### src/rtl/parking_ctrl_if.sv
// Signal bundle between the parking controller and its speed/vehicle-count datapath.
// Handshake: cal requests one division; speed is valid only while done=1; there is no backpressure.
interface parking_ctrl_if #(
    parameter int WIDTH_SPEED = 14
);
    logic                   sen_a;
    logic                   sen_b;
    logic [1:0]             num_veh;
    logic [WIDTH_SPEED-1:0] speed;
    logic                   done;
    logic                   init;
    logic                   count;
    logic                   cal;
    logic                   up;
    logic                   down;
    logic                   en;
    logic                   dis;
    logic                   overspeed;
    logic                   full;

    modport slave (
        input  sen_a, sen_b, num_veh, speed, done,
        output init, count, cal, up, down, en, dis, overspeed, full
    );

    modport master (
        output sen_a, sen_b, num_veh, speed, done,
        input  init, count, cal, up, down, en, dis, overspeed, full
    );
endinterface

### src/rtl/parking_ctrl.sv
// Parking gate controller: turns two IR gate sensors into datapath strobes,
// decides entry/exit from the measured speed and vehicle count, and drives the barrier.
module parking_ctrl #(
    parameter int WIDTH_SPEED     = 14,
    parameter int MAX_VEH         = 3,
    parameter int SPEED_LIMIT     = 20,
    parameter int CLK_PER_MS      = 50000,
    parameter int MEAS_TIMEOUT_MS = 2000,
    parameter int HOLD_MS         = 3000
) (
    input  logic           clk,
    input  logic           reset_n,
    parking_ctrl_if.slave  io_bus,
    output logic [2:0]     o_dbg_state
);
    localparam int MS_MAX = (MEAS_TIMEOUT_MS > HOLD_MS) ? MEAS_TIMEOUT_MS : HOLD_MS;
    localparam int MSW    = $clog2(MS_MAX + 1);
    localparam int PW     = (CLK_PER_MS > 1) ? $clog2(CLK_PER_MS) : 1;

    localparam logic [PW-1:0]          LP_PRE_LAST    = PW'(CLK_PER_MS - 1);
    localparam logic [MSW-1:0]         LP_MEAS_TO     = MSW'(MEAS_TIMEOUT_MS);
    localparam logic [MSW-1:0]         LP_HOLD        = MSW'(HOLD_MS);
    localparam logic [1:0]             LP_MAX_VEH     = 2'(MAX_VEH);
    localparam logic [WIDTH_SPEED-1:0] LP_SPEED_LIMIT = WIDTH_SPEED'(SPEED_LIMIT);

    typedef enum logic [2:0] {
        S_IDLE = 3'd0,
        S_MEAS = 3'd1,
        S_CALC = 3'd2,
        S_EXIT = 3'd3,
        S_HOLD = 3'd4
    } state_t;

    state_t           r_state;
    state_t           w_next;
    logic [2:0]       r_sync_a;
    logic [2:0]       r_sync_b;
    logic [PW-1:0]    r_pre;
    logic [MSW-1:0]   r_ms;
    logic             w_tick;
    logic             w_ra, w_rb, w_la, w_lb;
    logic             w_cal, w_up, w_down, w_en, w_dis, w_full, w_ovs_set, w_ovs_clr;
    logic             r_init, r_count, r_cal, r_up, r_down, r_en, r_dis, r_full, r_ovs;

    // Bits [1:0] are the two synchronizer stages, bit [2] holds the previous level for edge detection.
    always_ff @(posedge clk or negedge reset_n) begin
        if (!reset_n) begin
            r_sync_a <= '0;
            r_sync_b <= '0;
        end else begin
            r_sync_a <= {r_sync_a[1:0], io_bus.sen_a};
            r_sync_b <= {r_sync_b[1:0], io_bus.sen_b};
        end
    end

    assign w_la = r_sync_a[1];
    assign w_lb = r_sync_b[1];
    assign w_ra = r_sync_a[1] & ~r_sync_a[2];
    assign w_rb = r_sync_b[1] & ~r_sync_b[2];

    assign w_tick = (r_pre == LP_PRE_LAST);

    always_ff @(posedge clk or negedge reset_n) begin
        if (!reset_n) begin
            r_pre <= '0;
        end else if (w_tick) begin
            r_pre <= '0;
        end else begin
            r_pre <= r_pre + 1'b1;
        end
    end

    // Elapsed ms in the current state; restarts on each state change and saturates.
    always_ff @(posedge clk or negedge reset_n) begin
        if (!reset_n) begin
            r_ms <= '0;
        end else if (w_next != r_state) begin
            r_ms <= '0;
        end else if (w_tick && (r_ms != {MSW{1'b1}})) begin
            r_ms <= r_ms + 1'b1;
        end
    end

    always_ff @(posedge clk or negedge reset_n) begin
        if (!reset_n) begin
            r_state <= S_IDLE;
        end else begin
            r_state <= w_next;
        end
    end

    always_comb begin
        w_next    = r_state;
        w_cal     = 1'b0;
        w_up      = 1'b0;
        w_down    = 1'b0;
        w_en      = 1'b0;
        w_dis     = 1'b0;
        w_full    = 1'b0;
        w_ovs_set = 1'b0;
        w_ovs_clr = 1'b0;
        case (r_state)
            S_IDLE: begin
                if (w_ra && !w_rb) begin
                    if (io_bus.num_veh >= LP_MAX_VEH) begin
                        w_full = 1'b1;
                    end else begin
                        w_next = S_MEAS;
                    end
                end else if (w_rb && !w_ra && (io_bus.num_veh != 2'd0)) begin
                    w_en   = 1'b1;
                    w_next = S_EXIT;
                end
            end
            S_MEAS: begin
                if (w_rb) begin
                    w_cal  = 1'b1;
                    w_next = S_CALC;
                end else if (r_ms >= LP_MEAS_TO) begin
                    w_next = S_IDLE;
                end
            end
            S_CALC: begin
                if (io_bus.done) begin
                    if (io_bus.speed <= LP_SPEED_LIMIT) begin
                        w_up      = 1'b1;
                        w_ovs_clr = 1'b1;
                        w_next    = S_HOLD;
                    end else begin
                        w_ovs_set = 1'b1;
                        w_next    = S_IDLE;
                    end
                end
            end
            S_EXIT: begin
                if (w_ra) begin
                    w_down = 1'b1;
                    w_next = S_HOLD;
                end else if (r_ms >= LP_MEAS_TO) begin
                    w_dis  = 1'b1;
                    w_next = S_IDLE;
                end
            end
            S_HOLD: begin
                // Barrier stays open while anything is still in the gate.
                if ((r_ms >= LP_HOLD) && !w_la && !w_lb) begin
                    w_dis  = 1'b1;
                    w_next = S_IDLE;
                end
            end
            default: begin
                w_next = S_IDLE;
            end
        endcase
    end

    always_ff @(posedge clk or negedge reset_n) begin
        if (!reset_n) begin
            r_init  <= 1'b0;
            r_count <= 1'b0;
            r_cal   <= 1'b0;
            r_up    <= 1'b0;
            r_down  <= 1'b0;
            r_en    <= 1'b0;
            r_dis   <= 1'b0;
            r_full  <= 1'b0;
            r_ovs   <= 1'b0;
        end else begin
            r_init  <= (w_next == S_IDLE);
            r_count <= (w_next == S_MEAS);
            r_cal   <= w_cal;
            r_up    <= w_up;
            r_down  <= w_down;
            r_en    <= w_en;
            r_dis   <= w_dis;
            r_full  <= w_full;
            if (w_ovs_set) begin
                r_ovs <= 1'b1;
            end else if (w_ovs_clr) begin
                r_ovs <= 1'b0;
            end
        end
    end

    assign io_bus.init      = r_init;
    assign io_bus.count     = r_count;
    assign io_bus.cal       = r_cal;
    assign io_bus.up        = r_up;
    assign io_bus.down      = r_down;
    assign io_bus.en        = r_en;
    assign io_bus.dis       = r_dis;
    assign io_bus.full      = r_full;
    assign io_bus.overspeed = r_ovs;
    assign o_dbg_state      = r_state;
endmodule

### src/flat_wrapper.sv
// flat-port wrapper written by rule: the top's interface ports become plain ports
module parking_ctrl_flat 
#(
    parameter int WIDTH_SPEED     = 14,
    parameter int MAX_VEH         = 3,
    parameter int SPEED_LIMIT     = 20,
    parameter int CLK_PER_MS      = 50000,
    parameter int MEAS_TIMEOUT_MS = 2000,
    parameter int HOLD_MS         = 3000
)
  (clk, reset_n, o_dbg_state, io_bus_sen_a, io_bus_sen_b, io_bus_num_veh, io_bus_speed, io_bus_done, io_bus_init, io_bus_count, io_bus_cal, io_bus_up, io_bus_down, io_bus_en, io_bus_dis, io_bus_overspeed, io_bus_full);
  parking_ctrl_if #(.WIDTH_SPEED(WIDTH_SPEED)) io_bus_i ();
  input  logic clk;
  input  logic reset_n;
  output logic [2:0] o_dbg_state;
  input wire logic [$bits(io_bus_i.sen_a)-1:0] io_bus_sen_a;
  input wire logic [$bits(io_bus_i.sen_b)-1:0] io_bus_sen_b;
  input wire logic [$bits(io_bus_i.num_veh)-1:0] io_bus_num_veh;
  input wire logic [$bits(io_bus_i.speed)-1:0] io_bus_speed;
  input wire logic [$bits(io_bus_i.done)-1:0] io_bus_done;
  output wire logic [$bits(io_bus_i.init)-1:0] io_bus_init;
  output wire logic [$bits(io_bus_i.count)-1:0] io_bus_count;
  output wire logic [$bits(io_bus_i.cal)-1:0] io_bus_cal;
  output wire logic [$bits(io_bus_i.up)-1:0] io_bus_up;
  output wire logic [$bits(io_bus_i.down)-1:0] io_bus_down;
  output wire logic [$bits(io_bus_i.en)-1:0] io_bus_en;
  output wire logic [$bits(io_bus_i.dis)-1:0] io_bus_dis;
  output wire logic [$bits(io_bus_i.overspeed)-1:0] io_bus_overspeed;
  output wire logic [$bits(io_bus_i.full)-1:0] io_bus_full;
  assign io_bus_i.sen_a = io_bus_sen_a;
  assign io_bus_i.sen_b = io_bus_sen_b;
  assign io_bus_i.num_veh = io_bus_num_veh;
  assign io_bus_i.speed = io_bus_speed;
  assign io_bus_i.done = io_bus_done;
  assign io_bus_init = io_bus_i.init;
  assign io_bus_count = io_bus_i.count;
  assign io_bus_cal = io_bus_i.cal;
  assign io_bus_up = io_bus_i.up;
  assign io_bus_down = io_bus_i.down;
  assign io_bus_en = io_bus_i.en;
  assign io_bus_dis = io_bus_i.dis;
  assign io_bus_overspeed = io_bus_i.overspeed;
  assign io_bus_full = io_bus_i.full;
  parking_ctrl #(.WIDTH_SPEED(WIDTH_SPEED), .MAX_VEH(MAX_VEH), .SPEED_LIMIT(SPEED_LIMIT), .CLK_PER_MS(CLK_PER_MS), .MEAS_TIMEOUT_MS(MEAS_TIMEOUT_MS), .HOLD_MS(HOLD_MS)) u_core (.clk(clk), .reset_n(reset_n), .io_bus(io_bus_i), .o_dbg_state(o_dbg_state));
endmodule
### config.mk
export PLATFORM = asap7
export DESIGN_NAME = parking_ctrl_flat
export DESIGN_NICKNAME = d
export VERILOG_FILES = /design/src/rtl/parking_ctrl_if.sv /design/src/rtl/parking_ctrl.sv /design/src/flat_wrapper.sv
export SDC_FILE = /design/constraint.sdc
export NUM_CORES = 1
export LEC_CHECK = 0
export BUFFER_PORTS_ARGS = -buffer_cell BUFx4_ASAP7_75t_R
export CELL_PAD_IN_SITES_DETAIL_PLACEMENT = 2
export CELL_PAD_IN_SITES_GLOBAL_PLACEMENT = 2
export CORE_MARGIN = 1
export CORE_UTILIZATION = 40
export CORNER = TC
export DETAILED_ROUTE_END_ITERATION = 10
export PLACE_DENSITY = 0.91
export SYNTH_ARGS = -nofsm -noshare
export SYNTH_HDL_FRONTEND = slang
export SYNTH_SLANG_ARGS = --single-unit
### constraint.sdc
# times in ps, capacitances in fF
create_clock -name clk -period 420 [get_ports clk]
set_input_delay 84 -clock clk [delete_from_list [all_inputs] [get_ports clk]]
set_output_delay 84 -clock clk [all_outputs]
set_load 2 [all_outputs]
==> summary.md <==
| Metric | Value |
|---|---|
| LEAKAGE | a little under 0.03 uW |
| # rows | 34 |
| Top Ports | 33 |
| Critical Setup Path Class | reg2reg |
| Synth top area cells | DFFASRHQNx1 (50%), AND4x1 (7.0%), XOR2x2 (5.1%) |
| Setup violations, final | 0 |
| Final worst slack | ~60 ps |
| Tmin final | between 300 and 400 ps |
| HPWL Detailed | ~540 um |
| # DRC | 0 |
| Synth area leader | DFFASRHQNx1 |
| Largest net degree at the start of global routing | 47 |
| CP Max Fanout | 12 |
| Total net switching power | 126 uW |
| Tcrit/Tclk final | 0.858 |
| Power Density | roughly 6800 nW/um2 |
| Hold buffers post-CTS | 0 |
| Starting density of the core | 0.407 |
| Final setup skew | 7.30 ps |
| VDD IR max | 1.65 mV |
| Final hold vios | 0 |
| Sum Neg Setup Slack | 0 ps |
| Share of cells above drive strength 1 | 0.287 |
| Synth Instances | 228 |
| Core Util, Final | 0.498 |
| Reg2Reg Setup Slack | around 60 ps |
| Clk sinks | 46 |
| Synthesized area per cell | between 0.15 and 0.2 um2 |
| TritonCTS buffer count | 5 |
| Share of the synthesized area in the top cell type | 0.502 |
| Post-detailed-route count of antenna-violating nets | 0 |
| Seq cells post-synth | between 40 and 50 |
| Yosys Warn Count | 1 |
| Post-Synthesis Cell Area | 34.7 um2 |
| Routability cong. | 0.575 |
| Number of antenna repair diodes | 0 |
| Slew headroom | 0.640 |
| Startpoint types | flop |
| Unique cell type count in the Yosys netlist | 29 |
| Die Height | between 10 and 15 um |
| Final wirelength | slightly above 700 um |
| Internal | ~160 uW |
| Seq/Total Area, Yosys | 0.502 |
| Comb pwr share | 0.404 |
| # fillers | 546 |
| Pre-CTS setup slack | between 50 and 60 ps |
| Hold Crit Class | in2reg |
| Clock share of power | 0.235 |
| Post_cts resized | 0 |
| Placeable Area | ~85 um2 |
| Pre-Repair DR Iteration Count | 3 |
| Fmax | 2.78 GHz |
| CTS tree | built |
| Vias | 2,404 |
| DR iter-0 viols | 65 |
| Crit. End Element | flop |
| RSZ-0062 raised after global routing | false |
| Layout area overhead | 22.1% |
| First-pass GRT wire length | 1.17 mm |
| Die area | roughly 130 um2 |
| WL per Instance | 1.89 um |
| Tightest Pin Transition | around 120 ps |
| Clk pin slew, worst setup/hold paths | roughly 52 ps |
| Worst skew pair latency | between 50 and 60 ps |
| Register share of total power | 0.361 |
| CTS max path bufs | 2 |
| Slew Limit Fails | 0 |
| Routed vias/inst | approximately 6.4 |
| Status | finished clean |
| Gr usage total | 0.0721 |
| Sw Ratio | 0.437 |
| Vias in the first global route | about 2,400 |
| Max capacitance violation total | 0 |
| Final net count | roughly 330 |
| H-Tree Depth | 2 |
| Critical Path AT | about 400 ps |
| CTS Root Cell | BUFx2 |
| PortBufs | 32 |
| Area after DPL | roughly 41 um2 |
| Req. time, crit path | approximately 460 ps |
| Final Instance Area | 42.4 um2 |
| Total grt overflow | 0 |
| Post-CTS Setup Bufs | 0 |
| Die X | 11.3 um |
==> per-stage QoR <==
stage | hold slack, ps | power [uW] | std cells
final | 22.1 | 289 | 375
after global routing | 17.6 | 300 | 375
after CTS | 21.4 | 289 | 375
after detailed placement | 49.3 | 224 | 367
after global placement | 47.0 | 222 | 367
after floorplan | 46.6 | 197 | 273
==> layout by cell type, fill, tap and decap left out, types with 2 or more instances in the layout <==
cell type,instances
DFFASRHQNx1,46
TIEHIx1,46
BUFx4,32
INVx1,31
AND4x1,24
AND2x2,14
OR3x1,13
AND3x1,11
NAND2x1,11
XOR2x2,11
XNOR2x2,8
AO21x1,6
OR4x1,6
NOR2x1,6
OA211x2,5
OAI21x1,5
BUFx2,5
OR5x1,4
OA21x2,4
AND5x1,3
OR2x2,3
AOI211x1,2
BUFx3,2
==> routing by layer <==
metal  vias up  GRT usage  wire [um]
M4          20     0.0173         39
M1         890          -          -
M3         107      0.160        386
M6           0          0          0
M7           -          0          0
M5           0     0.0173         23
M2        1387      0.154        258
==> cell type report <==
class | count | area (um2) | area share
sequential | 46 | 17.4 | 0.411
clock buffer | 5 | 0.365 | 0.00859
timing repair buffer | 34 | 3.44 | 0.0811
multi-input combinational | 141 | 15.2 | 0.358
tap | 68 | 1.98 | 0.0467
inverter | 32 | 1.43 | 0.0337
tie | 46 | 2.01 | 0.0474
clock inverter | 3 | 0.569 | 0.0134
==> cells in the mapped netlist, drive strengths merged <==
library cell	number
AND3	11
NAND3	1
DFFASRHQN	46
NOR3	1
INV	32
AND5	3
OR4	6
OR2	3
NOR2	6
XNOR2	9
AO21	6
AND2	14
AOI211	2
AOI21	1
OR3	13
OAI21	5
BUF	8
XOR2	11
OA211	5
NAND2	11
AND4	24
OR5	4
TIEHI	1
AO22	1
OA21	4
==> power by group through the flow <==
stage               Combinational [uW]  Clock (uW)  Sequential, uW
detailed placement                 116           0             108
global placement                   115           0             107
CTS                                116        68.6             104
floorplan                         93.6           0             104
global route                       123        72.1             105
finish                             117        67.8             104
==> final timing paths <==
kind | endpoint | cells past startpoint | start
setup / recovery | u_core.r_ms[1]$_DFFE_PN0P_ | 6 | u_core.r_ms[8]$_DFFE_PN0P_
hold / removal | u_core.r_sync_a[0]$_DFF_PN0_ | 1 | io_bus_sen_a
setup reg to reg | u_core.r_ms[1]$_DFFE_PN0P_ | 6 | u_core.r_ms[8]$_DFFE_PN0P_
hold reg to reg | u_core.r_sync_b[1]$_DFF_PN0_ | 1 | u_core.r_sync_b[0]$_DFF_PN0_
max in group asynchronous | u_core.r_pre[5]$_DFF_PN0_ | 1 | reset_n
min in group asynchronous | u_core.io_bus.up$_DFF_PN0_ | 1 | reset_n
==> sequential cells by signal, summed over array words and instances (netlist names), 3 cells and up <==
| name | count |
|---|---|
| u_core.r_ms | 12 |
| u_core.r_sync_b | 3 |
| u_core.o_dbg_state | 3 |
| u_core.r_sync_a | 3 |
| u_core.r_pre | 16 |
==> cell families (layout without fill, tap and decap cells) <==
group	Yosys count	count (layout)	share of synthesized area
flip-flops	46	46	0.502
buffers and inverters	40	74	0.0596
AO/OA/AOI/OAI	24	24	0.0776
other	1	46	0.00126
AND/OR/NAND/NOR	97	97	0.267
XOR/XNOR	20	20	0.0927
==> worst max-delay path, stage by stage (launching register included) <==
cell and delay, ps:
DFFASRHQNx1 88, OR5x1 40, OA21x2 29, AND5x1 48, OR3x1 21, AND4x1 69, AND4x1 45
Power figures use the tool's default switching activity.
